==> config.mk <==
export PLATFORM = asap7
export DESIGN_NAME = busy_window_gen
export DESIGN_NICKNAME = d
export VERILOG_FILES = /design/src/rtl/busy_window_gen.sv
export SDC_FILE = /design/constraint.sdc
export NUM_CORES = 1
export LEC_CHECK = 0
export BUFFER_PORTS_ARGS = -buffer_cell BUFx4_ASAP7_75t_R
export CORE_AREA = 1 1 5.1 5.3
export CORNER = TC
export DETAILED_ROUTE_END_ITERATION = 10
export DIE_AREA = 0 0 6.1 6.3
export GPL_TIMING_DRIVEN = 1
export SLEW_MARGIN = 20
export SYNTH_ARGS = -nofsm -noshare
export SYNTH_HDL_FRONTEND = slang
export SYNTH_SLANG_ARGS = --single-unit
==> constraint.sdc <==
# times in ps, capacitances in fF
create_clock -name clk -period 210 [get_ports clk]
set_input_delay 21 -clock clk [delete_from_list [all_inputs] [get_ports clk]]
set_output_delay 21 -clock clk [all_outputs]
set_load 2 [all_outputs]
==> src/rtl/busy_window_gen.sv <==
// busy_window_gen: turns start pulses into back-to-back windows of BUSY_LEN busy cycles, queuing up to MAX_PENDING starts
module busy_window_gen #(
  parameter int BUSY_LEN = 5,
  parameter int MAX_PENDING = 3,
  localparam int CW = $clog2(BUSY_LEN + 1),
  localparam int PW = $clog2(MAX_PENDING + 1)
) (
  input  logic          clk,
  input  logic          rst,
  input  logic          start,
  output logic          ready,
  output logic          busy,
  output logic          done,
  output logic [PW-1:0] pending,
  output logic          overflow
);
  typedef enum logic {IDLE, BUSY} state_t;
  state_t r_state, w_state_nx;
  logic [CW-1:0] r_cnt, w_cnt_nx;
  logic [PW-1:0] r_pending, w_pending_nx;
  logic r_overflow;
  logic w_accept, w_last, w_inc, w_dec;
  assign ready = r_pending < PW'(MAX_PENDING);
  assign w_accept = start && ready;
  assign w_last = r_cnt == '0;
  // a start landing on the last cycle with nothing queued reloads the window directly
  assign w_inc = w_accept && !(w_last && r_pending == '0);
  assign w_dec = w_last && r_pending != '0;
  assign busy = r_state == BUSY;
  assign done = busy && w_last;
  assign pending = r_pending;
  assign overflow = r_overflow;
  always_comb begin
    w_state_nx = r_state;
    w_cnt_nx = r_cnt;
    w_pending_nx = r_pending;
    if (r_state == IDLE) begin
      w_state_nx = w_accept ? BUSY : IDLE;
      w_cnt_nx = w_accept ? CW'(BUSY_LEN - 1) : '0;
    end else begin
      w_state_nx = (w_last && r_pending == '0 && !w_accept) ? IDLE : BUSY;
      w_cnt_nx = w_last ? ((w_state_nx == IDLE) ? '0 : CW'(BUSY_LEN - 1)) : r_cnt - 1'b1;
      w_pending_nx = r_pending + PW'(w_inc) - PW'(w_dec);
    end
  end
  always_ff @(posedge clk or posedge rst) begin
    if (rst) begin
      r_state <= IDLE;
      r_cnt <= '0;
      r_pending <= '0;
      r_overflow <= 1'b0;
    end else begin
      r_state <= w_state_nx;
      r_cnt <= w_cnt_nx;
      r_pending <= w_pending_nx;
      r_overflow <= r_overflow || (start && !ready);
    end
  end
endmodule

; ---- After elaboration in Yosys (flattened, before gate mapping)
; Index checks and enable logic that the tools add are counted.
; W data, S select, Z words.
[op_classes]
multipliers = 0
n_bitwise = 0
mux = 7
n_div = 0
n_shift = 0
eq_ne = 0
n_reduce_logical = 14
n_addsub = 3
order_cmp = 1
[op_table]
columns = cell, n
row1 = $mux W3, 4
row2 = $logic_and A1 B1 Y1, 7
row3 = $logic_not A1 Y1, 3
row4 = $logic_not A3 Y1, 1
row5 = $mux W1, 3
row6 = $sub A3 B1 Y3 const B, 1
row7 = $add A2 B1 Y2, 1
row8 = $logic_not A2 Y1, 1
row9 = $lt A2 B2 Y1 const B, 1
row10 = $reduce_bool A2 Y1, 1
row11 = $sub A2 B1 Y2, 1
row12 = $logic_or A1 B1 Y1, 1
[word_totals]
out_inout_bits = 6
ramBits = 0
word_cells = 29
mem_bits_ro = 0
ff_bits = 7
latchBits = 0
memories = 0
input_bits = 3

; ---- Longest topological paths before layout
; Gate-level depths: netlist (run 1).
[depth]
ltp_word = 7
ltp_mapped = 4
mapped_depth_nobuf = 4

; ---- Least setup slack after synthesis (run 1)
; No wires, ideal clock.
[synth_path]
kind = register -> register
start = register r_cnt[0]
end = register r_pending[0] (netlist: pending[0])
period_less_slack_ps = 196.0
n_path_buf = 0
path_stages_with_launch = 5
setup_ps = 18.8
arrival_time_ps = 177.2
setup_slack_ps = 14.0
required_time_ps = 191.2
path_cell_list = DFFASRHQNx1 > AND3x1 > AND4x1 > OR3x1 > AO21x2
[synth_between]
elab_chain_cells = 6
word_cells_on_any_way = 7
cone_classes = add/sub (2) / reduce/logical (5)
[synth_rtl]
columns = element, line_no
row1 = "start, declared", 19  ; logic [CW-1:0] r_cnt, w_cnt_nx;
row2 = "start signal, assigned", 54  ; r_cnt <= w_cnt_nx;
row3 = $logic_not A3 Y1 *, 25  ; assign w_last = r_cnt == '0;
row4 = $logic_and A1 B1 Y1, 27  ; assign w_inc = w_accept && !(w_last && r_pending == '0);
row5 = $logic_not A1 Y1, 27
row6 = $logic_and A1 B1 Y1, 27
row7 = $add A2 B1 Y2, 43  ; w_pending_nx = r_pending + PW'(w_inc) - PW'(w_dec);
row8 = $sub A2 B1 Y2 *, 43
row9 = "end signal, assigned", 55  ; r_pending <= w_pending_nx;
row10 = "end, declared", 20  ; logic [PW-1:0] r_pending, w_pending_nx;
; Every way passes the cells marked *; elsewhere a longest branch is shown, timed or not.
; A chain may end at the register's enable or synchronous reset.

; ---- Worst setup path in the final report (run 1)
[layout_path]
start = register r_cnt[0]
end = output done
[layout_between]
elab_chain_cells = 2
[layout_rtl]
columns = element, line_no
row1 = $logic_not A3 Y1, 25
row2 = $logic_and A1 B1 Y1, 30  ; assign done = busy && w_last;
row3 = "end, declared", 13  ; output logic done,
; Every way passes these cells.

==> results of run 1 <==
[metal layers]
layer | share of wire [%] | global-route usage (%) | vias up
M1 | - | - | 195
M2 | 39 | 7.88 | 275
M3 | 50 | 7.65 | 17
M4 | 3.6 | 0.917 | 9
M5 | 5.4 | 2.94 | 0
M6 | 0 | 0 | 0
M7 | 0 | 0 | -
[sequential cells by signal (all words and copies together) (netlist names)]
| signal | flops |
|---|---|
| busy | 1 |
| overflow | 1 |
| pending | 2 |
| r_cnt | 3 |
[path summary, 6_finish.rpt]
check,cells after the start,startpoint,end,slack [ps]
min,2,rst,overflow,1
min in group clk,2,start,pending[1],20
max reg2reg,5,r_cnt[2],pending[0],10
max,3,r_cnt[0],done,7
min reg2reg,1,overflow,overflow,56
max in group asynchronous,2,rst,r_cnt[0],192
[through the flow]
stage	utilization (%)	area (sq um)	hold WS (ps)	power [mW]
3_3_place_gp	49.6	8.14	42.9	0.249
5_1_grt	55.6	9.13	2.02	0.326
2_1_floorplan	-	6.42	14.6	0.210
4_1_cts	53.5	8.78	1.44	0.299
3_5_place_dp	49.6	8.14	43.2	0.249
6_report	55.6	9.13	1.11	0.315
[logic make-up after synthesis]
group	synth area share (%)
other	0.711
and+or+nand+nor	28.9
xor gates and xnor gates	2.61
DFF	43.1
buffers and inverters	8.53
AOI/OAI and AO/OA	16.1
[synthesized netlist by cell type]
cell / count / area, sq um
AND4x1_ASAP7_75t_R: 1 / 0.102
AND2x2_ASAP7_75t_R: 6 / 0.525
OA211x2_ASAP7_75t_R: 1 / 0.117
OA21x2_ASAP7_75t_R: 3 / 0.306
OAI21x1_ASAP7_75t_R: 1 / 0.117
DFFASRHQNx1_ASAP7_75t_R: 7 / 2.65
AND4x2_ASAP7_75t_R: 1 / 0.117
AO21x2_ASAP7_75t_R: 1 / 0.102
OR2x2_ASAP7_75t_R: 1 / 0.0875
BUFx6f_ASAP7_75t_R: 1 / 0.146
NOR2x1_ASAP7_75t_R: 2 / 0.175
OR3x1_ASAP7_75t_R: 2 / 0.175
NAND3x1_ASAP7_75t_R: 1 / 0.160
INVx1_ASAP7_75t_R: 6 / 0.262
INVx2_ASAP7_75t_R: 2 / 0.117
NAND2x1_ASAP7_75t_R: 1 / 0.0875
TIEHIx1_ASAP7_75t_R: 1 / 0.0437
AND3x1_ASAP7_75t_R: 4 / 0.350
XNOR2x2_ASAP7_75t_R: 1 / 0.160
AO21x1_ASAP7_75t_R: 4 / 0.350
[power groups by stage]
stage	Clock [mW]	Combinational (mW)	Sequential, mW
after global placement	0	0.161	0.0880
final	0.0334	0.204	0.0779
after CTS	0.0340	0.188	0.0779
after global routing	0.0357	0.211	0.0790
after detailed placement	0	0.161	0.0881
after floorplan	0	0.122	0.0881
[timing repair]
item                       4_1_cts  5_1_grt
hold buffers                     0        0
setup endpoints to repair        2        1
pin swaps                        0        1
setup buffers                    4        2
resized for setup                0        3
cloned                           0        0
[layout by cell type (no fill, tap or decap), drive strengths merged]
cell,netlist,final
NOR2,2,2
AND3,4,4
OR3,2,2
OR2,1,1
XNOR2,1,1
INV,8,8
AND2,6,6
OA21,3,3
DFFASRHQN,7,7
NAND3,1,1
BUF,1,20
OAI21,1,1
OA211,1,1
AND4,2,2
NAND2,1,1
TIEHI,1,7
AO21,5,5
[worst max-delay path: cells and delay by family, from the launching register on]
kind	cells	cell delay, ps
flip-flops	1	63
buffers and inverters	1	26
AND/OR/NAND/NOR	2	56
[layout make-up]
| type | instances | area [sq um] | share of cell area (%) |
|---|---|---|---|
| sequential | 7 | 2.65 | 29.1 |
| tap | 30 | 0.875 | 9.58 |
| inverter | 8 | 0.379 | 4.15 |
| timing repair buffer | 16 | 1.52 | 16.6 |
| tie | 7 | 0.306 | 3.35 |
| multi-input combinational | 30 | 3.11 | 34.0 |
| clock buffer | 4 | 0.292 | 3.19 |
==> metrics.txt, run 1 <==
number of cells produced by synthesis 47; gr ovfl total 0; fraction of final layout cells with drive strength greater than 1 51.4%; weighted congestion reported at the end of routability-driven placement 0.498; M4 wirelength from detailed routing 4 um; synth unique cells 20; critical path cell sequence AND3x4, AND2x4, BUFx4; TritonCTS buffer count 3; slowest cell on the critical path DFFASRHQNx1_ASAP7_75t_R; required time reported for the critical path endpoint 189 ps; Root Buffer Master BUFx2_ASAP7_75t_R; first-pass GRT wire length 189 um; status completed; worst min path class input port to asynchronous set/reset pin; Flop pwr share 24.7%; IO buf count 8; setup violation total in the final timing report 0; share of synthesized area occupied by flip-flops and latches 43.1%; number of nets in the layout 76; final hold violation count 0; TritonCTS clock tree done; Slew Limit Fails 0; routed length on M2 43 um; minimum setup slack in the final design 7.29 ps; core outline area 16.4 sq um; FMAX 4930 MHz; CP Class register to primary output; Final period util 96.5%; maximum number of buffers from clock root to sink 2; Largest stage delay, worst path 63 ps; number of antenna repair diodes 0; starting utilization of the core area 37.5%; final setup skew 1.90 ps; source-to-sink clock delay at the later pin of the worst-skew pair 37 ps; worst-margin pin slew 60.4 ps; detailed placement HPWL 84.8 um; P per Cell Area 34500 nW/um^2; M3 routed WL 56 um; total track usage 3.95%; switching portion of total power 35.0%; Die Y 6.30 um; CTS Sinks 7; part of the total power dissipated in combinational logic 64.7%; cell row count 15; critical path fanouts, max 4; H-Tree Depth 1; initial drt markers 9; syn avg cell area 0.131 sq um; final sum of negative setup slack 0 ps; Crit path arrival time 182 ps; relative max-transition margin 81.1%; startpoint class of the critical path register; clock power share 10.6%; width of the die 6.10 um; area growth from synthesis to layout 48.3%; vias in the first global route 472; Cell Count, Final, Fillers Out 102; clock transition at the registers of the reported paths 15 ps; DP Cell Count 92; shortest period the worst path allows 203 ps; die area 38.4 sq um; count of pins on the block boundary 9; setup repair after global routing missed its margin no; reported net switching power 0.110 mW; internal power contribution 0.205 mW; worst-case vdd ir drop 7.28 mV; capturing element type of the critical path primary output; largest net degree at the start of global routing 8; DRC violation count after routing 0; synthesized area 6.15 sq um; TritonRoute pass-1 iters 2; routed length per instance 1.09 um; Yosys reg bits 7; via count 496; filler cell count in the final layout 98; Placement Setup Slack 12.6 ps; vias per cell 4.86; antenna-violating nets left 0; Yosys warning total 1; max cap viols 0; leakage power total 6.94 nW; wire length reported by the detailed router 111 um
Note: power is estimated with default switching activity, not from simulation.
==> run 2, diff against run 1 <==
--- a/config.mk
+++ b/config.mk
@@ -5,11 +5,11 @@
 export SDC_FILE = /design/constraint.sdc
 export NUM_CORES = 1
 export LEC_CHECK = 0
-export BUFFER_PORTS_ARGS = -buffer_cell BUFx4_ASAP7_75t_R
 export CORE_AREA = 1 1 5.1 5.3
 export CORNER = TC
 export DETAILED_ROUTE_END_ITERATION = 10
 export DIE_AREA = 0 0 6.1 6.3
+export DONT_BUFFER_PORTS = 1
 export GPL_TIMING_DRIVEN = 1
 export SLEW_MARGIN = 20
 export SYNTH_ARGS = -nofsm -noshare
==> metrics.txt, run 2 (same netlist as run 1, synthesis figures left out) <==
CP Class register to primary output (unchanged); number of antenna repair diodes 0 (unchanged); Crit path arrival time 183 ps (was 182 ps); via count 482 (was 496); TritonCTS buffer count 3 (unchanged); clock transition at the registers of the reported paths 18 ps (was 15 ps); H-Tree Depth 1 (unchanged); reported net switching power 0.104 mW (was 0.110 mW); initial drt markers 0 (was 9); antenna-violating nets left 0 (unchanged); TritonRoute pass-1 iters 1 (was 2); Die Y 6.30 um (unchanged); M4 wirelength from detailed routing 9 um (was 4 um); vias per cell 4.97 (was 4.86); weighted congestion reported at the end of routability-driven placement 0.496 (was 0.498); shortest period the worst path allows 204 ps (was 203 ps); required time reported for the critical path endpoint 189 ps (about the same); Flop pwr share 27.2% (was 24.7%); worst-case vdd ir drop 7.60 mV (was 7.28 mV); count of pins on the block boundary 9 (unchanged); clock power share 17.1% (was 10.6%); max FFs per register 3 (unchanged); number of nets in the layout 71 (was 76); leakage power total 5.90 nW (was 6.94 nW); critical path cell sequence AND3x1, AND2x2 (was AND3x4, AND2x4, BUFx4); CTS Sinks 7 (unchanged); commonest non-fill, non-tap cells in the layout 7 x DFFASRHQNx1_ASAP7_75t_R, 7 x TIEHIx1_ASAP7_75t_R, 7 x BUFx2_ASAP7_75t_R, 7 x BUFx3_ASAP7_75t_R (was 8 x BUFx4_ASAP7_75t_R, 8 x BUFx3_ASAP7_75t_R, 7 x DFFASRHQNx1_ASAP7_75t_R, 7 x TIEHIx1_ASAP7_75t_R, 6 x INVx1_ASAP7_75t_R); relative max-transition margin 85.8% (was 81.1%); M3 routed WL 54 um (was 56 um); die area 38.4 sq um (unchanged); Largest stage delay, worst path 72 ps (was 63 ps); final sum of negative setup slack 0 ps (unchanged); cell row count 15 (unchanged); worst-margin pin slew 45.3 ps (was 60.4 ps); Final period util 97.0% (was 96.5%); starting utilization of the core area 37.5% (unchanged); wire length reported by the detailed router 110 um (was 111 um); final hold violation count 0 (unchanged); routed length per instance 1.13 um (was 1.09 um); Slew Limit Fails 0 (unchanged); sequential cell area 2.65 sq um (unchanged); Root Buffer Master BUFx2_ASAP7_75t_R (unchanged); internal power contribution 0.191 mW (was 0.205 mW); first-pass GRT wire length 189 um (unchanged); final setup skew 3.25 ps (was 1.90 ps); largest delay contributor family on the critical path simple AND/OR/NAND/NOR gates (was flip-flops); setup violation total in the final timing report 0 (unchanged); IO buf count 0 (was 8); fraction of final layout cells with drive strength greater than 1 46.3% (was 51.4%); FMAX 4910 MHz (was 4930 MHz); max cap viols 0 (unchanged); switching portion of total power 35.3% (was 35.0%); Fin Hold WS 6.97 ps (was 1.11 ps); DRC violation count after routing 0 (unchanged); slowest cell on the critical path DFFASRHQNx1_ASAP7_75t_R (unchanged); Resized Gates After CTS 0 (unchanged); routed length on M2 37 um (was 43 um); Critical path buffers and inverters 0 (was 1); detailed placement HPWL 85 um (was 84.8 um); width of the die 6.10 um (unchanged); multi-input logic area 2.93 sq um (was 3.11 sq um); maximum number of buffers from clock root to sink 2 (unchanged); startpoint class of the critical path register (unchanged); largest register by flop count r_cnt (unchanged); filler cell count in the final layout 95 (was 98); gr ovfl total 0 (unchanged); capturing element type of the critical path primary output (unchanged); vias in the first global route 454 (was 472); source-to-sink clock delay at the later pin of the worst-skew pair 39 ps (was 37 ps); part of the total power dissipated in combinational logic 55.7% (was 64.7%); status completed (unchanged); critical path fanouts, max 4 (unchanged); total track usage 4.12% (was 3.95%); TritonCTS clock tree done (unchanged); P per Cell Area 34800 nW/um^2 (was 34500 nW/um^2); worst min path class input port to register (was input port to asynchronous set/reset pin); area growth from synthesis to layout 37.7% (was 48.3%); core outline area 16.4 sq um (unchanged); largest net degree at the start of global routing 8 (unchanged); setup repair after global routing missed its margin no (unchanged)
## run 2: changes by cell type in the layout (fill, tap and decap cells not counted)
cell,change
AND3x4_ASAP7_75t_R,-1
AND2x4_ASAP7_75t_R,-1
BUFx4_ASAP7_75t_R,-8
BUFx10_ASAP7_75t_R,+1
BUFx3_ASAP7_75t_R,-1
AND2x2_ASAP7_75t_R,+1
AND3x1_ASAP7_75t_R,+1
BUFx2_ASAP7_75t_R,+3
## run 2: timing repair
action,in CTS,in global routing
hold buffers,4,0
setup endpoints to repair,0,1
setup buffers,0,2
hold endpoints to repair,9,0
## run 2: routing by layer
layer	up-vias	share of wire [%]	global-route usage, %
M7	-	0	0
M6	0	0	0
M5	0	8.2	3.81
M4	9	8.2	1.38
M3	27	49	7.89
M2	261	34	7.24
M1	185	-	-
## run 2: final cells by class
cell class / count / share of cell area [%]
Inverter: 8 / 4.48
Sequential cell: 7 / 31.3
Timing Repair Buffer: 11 / 10.7
Clock buffer: 4 / 4.99
Tie cell: 7 / 3.61
Tap cell: 30 / 10.3
Multi-Input combinational cell: 30 / 34.6
## run 2: final timing paths
| check | start | end | slack (ps) | cells after the start |
|---|---|---|---|---|
| worst max-delay path | r_cnt[1] | done | 6 | 2 |
| worst min register to register | overflow | overflow | 55 | 1 |
| worst max register to register | r_cnt[1] | pending[0] | 8 | 4 |
| min in group asynchronous | rst | overflow | 16 | 4 |
| worst min-delay path | start | pending[1] | 7 | 2 |
| max in group asynchronous | rst | pending[0] | 175 | 4 |
## run 2: power groups by stage
stage | combinational (mW) | sequential, mW | clock (mW)
2_1_floorplan | 0.122 | 0.0881 | 0
3_3_place_gp | 0.154 | 0.0835 | 0
3_5_place_dp | 0.153 | 0.0833 | 0
4_1_cts | 0.156 | 0.0825 | 0.0506
5_1_grt | 0.172 | 0.0812 | 0.0529
6_report | 0.164 | 0.0801 | 0.0504
## run 2: through the flow
step | total power [mW] | setup WS, ps | utilization [%] | cells | area (sq um)
6_report | 0.295 | 6.28 | 51.6 | 97 | 8.47
5_1_grt | 0.306 | 2.05 | 51.6 | 97 | 8.47
4_1_cts | 0.289 | 0.143 | 50.6 | 95 | 8.30
3_5_place_dp | 0.237 | 13.4 | 46.2 | 87 | 7.58
3_3_place_gp | 0.237 | 14.9 | 46.2 | 87 | 7.58
2_1_floorplan | 0.210 | 14.0 | - | 53 | 6.42
==> run 3, diff against run 2 <==
--- a/config.mk
+++ b/config.mk
@@ -11,6 +11,7 @@
 export DIE_AREA = 0 0 6.1 6.3
 export DONT_BUFFER_PORTS = 1
 export GPL_TIMING_DRIVEN = 1
+export SETUP_SLACK_MARGIN = 15.0
 export SLEW_MARGIN = 20
 export SYNTH_ARGS = -nofsm -noshare
 export SYNTH_HDL_FRONTEND = slang
==> metrics.txt, run 3 (same netlist as run 1, synthesis figures left out) <==
capturing element type of the critical path register (was primary output); Slew Limit Fails 0 (unchanged); clock transition at the registers of the reported paths 17 ps (was 18 ps); largest net degree at the start of global routing 8 (unchanged); Root Buffer Master BUFx2_ASAP7_75t_R (unchanged); r2r startpoint r_cnt[0] (was r_cnt[1]); Crit path arrival time 217 ps (was 183 ps); initial drt markers 8 (was 0); setup violation total in the final timing report 0 (unchanged); source-to-sink clock delay at the later pin of the worst-skew pair 38 ps (was 39 ps); P per Cell Area 35300 nW/um^2 (was 34800 nW/um^2); Worst Reg2Reg Path Length in Cells 4 (unchanged); largest register by flop count r_cnt (unchanged); CP Class register to register (was register to primary output); final setup skew 2.69 ps (was 3.25 ps); shortest period the worst path allows 197 ps (was 204 ps); Die Y 6.30 um (unchanged); leakage power total 5.92 nW (was 5.90 nW); max FFs per register 3 (unchanged); routed length per instance 1.15 um (was 1.13 um); CTS Sinks 7 (unchanged); worst-margin pin slew 48.7 ps (was 45.3 ps); Reg-to-Reg End pending[0] (unchanged); total track usage 3.93% (was 4.12%); gr ovfl total 0 (unchanged); status completed (unchanged); vias in the first global route 399 (was 454); commonest non-fill, non-tap cells in the layout 7 x DFFASRHQNx1_ASAP7_75t_R, 7 x TIEHIx1_ASAP7_75t_R, 6 x INVx1_ASAP7_75t_R, 6 x BUFx2_ASAP7_75t_R, 6 x BUFx3_ASAP7_75t_R (was 7 x DFFASRHQNx1_ASAP7_75t_R, 7 x TIEHIx1_ASAP7_75t_R, 7 x BUFx2_ASAP7_75t_R, 7 x BUFx3_ASAP7_75t_R); final hold violation count 0 (unchanged); crit path to pending[0] (was done); Final period util 93.6% (was 97.0%); final sum of negative setup slack 0 ps (unchanged); IO buf count 0 (unchanged); share of the core filled with cells 51.7% (was 51.6%); via count 463 (was 482); weighted congestion reported at the end of routability-driven placement 0.473 (was 0.496); vias per cell 4.87 (was 4.97); startpoint class of the critical path register (unchanged); TritonCTS buffer count 3 (unchanged); H-Tree Depth 1 (unchanged); FMAX 5090 MHz (was 4910 MHz); count of pins on the block boundary 9 (unchanged); Worst R2R Setup Slack 13 ps (was 8 ps); worst-case vdd ir drop 8.21 mV (was 7.60 mV); TritonRoute pass-1 iters 2 (was 1); TritonCTS clock tree done (unchanged); starting utilization of the core area 37.5% (unchanged); wire length reported by the detailed router 109 um (was 110 um); maximum number of buffers from clock root to sink 2 (unchanged); number of nets in the layout 69 (was 71); area growth from synthesis to layout 37.9% (was 37.7%); core outline area 16.4 sq um (unchanged); number of antenna repair diodes 0 (unchanged); setup repair after global routing missed its margin yes (was no); worst min path class input port to asynchronous set/reset pin (was input port to register); first-pass GRT wire length 178 um (was 189 um); required time reported for the critical path endpoint 230 ps (was 189 ps); die area 38.4 sq um (unchanged); width of the die 6.10 um (unchanged); filler cell count in the final layout 93 (was 95); antenna-violating nets left 0 (unchanged); relative max-transition margin 84.8% (was 85.8%); max cap viols 0 (unchanged); fraction of final layout cells with drive strength greater than 1 46.2% (was 46.3%); critical path fanouts, max 4 (unchanged); DRC violation count after routing 0 (unchanged); detailed placement HPWL 86.8 um (was 85 um); Setup crit start r_cnt[0] (was r_cnt[1]); cell row count 15 (unchanged)
==> run 3: cell types whose count changed in the layout (fill, tap and decap cells not counted) <==
| cell | change |
|---|---|
| AND2x2_ASAP7_75t_R | -1 |
| AND3x1_ASAP7_75t_R | -1 |
| BUFx2_ASAP7_75t_R | -1 |
| AND3x4_ASAP7_75t_R | +1 |
| BUFx3_ASAP7_75t_R | -1 |
| AND2x4_ASAP7_75t_R | +1 |
==> run 3: power by group <==
part | internal [mW] | total (mW) | switching [mW]
registers | 0.0632 | 0.0816 | 0.0184
clock network | 0.0344 | 0.0503 | 0.0159
logic | 0.0960 | 0.168 | 0.0719
total | 0.194 | 0.300 | 0.106
==> run 3: layout make-up <==
type                            instances  area, sq um  share of cell area (%)
Tie cell                                7        0.306                    3.61
Inverter                                8        0.379                    4.47
Sequential cell                         7         2.65                    31.3
Multi-Input combinational cell         30         3.11                    36.6
Tap cell                               30        0.875                    10.3
Timing Repair Buffer                    9        0.744                    8.76
Clock buffer                            4        0.423                    4.98
==> run 3: per-layer routing <==
| layer | vias up | global-route usage, % | routed length [um] |
|---|---|---|---|
| M7 | - | 0 | 0 |
| M6 | 0 | 0 | 0 |
| M5 | 0 | 2.94 | 5 |
| M4 | 9 | 1.61 | 10 |
| M3 | 29 | 7.49 | 54 |
| M2 | 244 | 7.36 | 39 |
| M1 | 181 | - | - |
==> run 3: worst min path at each step <==
stage                to  slack [ps]
2_1_floorplan      busy          15
3_3_place_gp   overflow          18
3_5_place_dp   overflow          19
4_1_cts        r_cnt[0]         0.1
5_1_grt        r_cnt[2]         0.4
6_report       overflow           1
==> run 3: worst max-delay path, stage by stage, from the launching register on <==
cell	delay [ps]
DFFASRHQNx1_ASAP7_75t_R	74
AND3x4_ASAP7_75t_R	38
AND4x1_ASAP7_75t_R	31
OR3x1_ASAP7_75t_R	16
AO21x2_ASAP7_75t_R	19
==> run 3: timing repair <==
item / in CTS / in global routing
hold buffers: 3 / 0
gates resized for setup: 1 / 1
pin swaps: 3 / 3
setup buffers: 2 / 0
endpoints found under the setup margin: 2 / 2
hold endpoints to repair: 9 / 0
==> run 3: through the flow <==
step	hold WS [ps]	total power [mW]	setup WS [ps]	instances	area, sq um
finish	1.10	0.300	13.4	95	8.49
global placement	18.3	0.234	16.0	86	7.51
global route	0.383	0.310	10.1	95	8.49
CTS	0.0952	0.297	12.3	95	8.43
detailed placement	18.5	0.234	13.8	86	7.51
floorplan	14.6	0.211	14.7	53	6.43
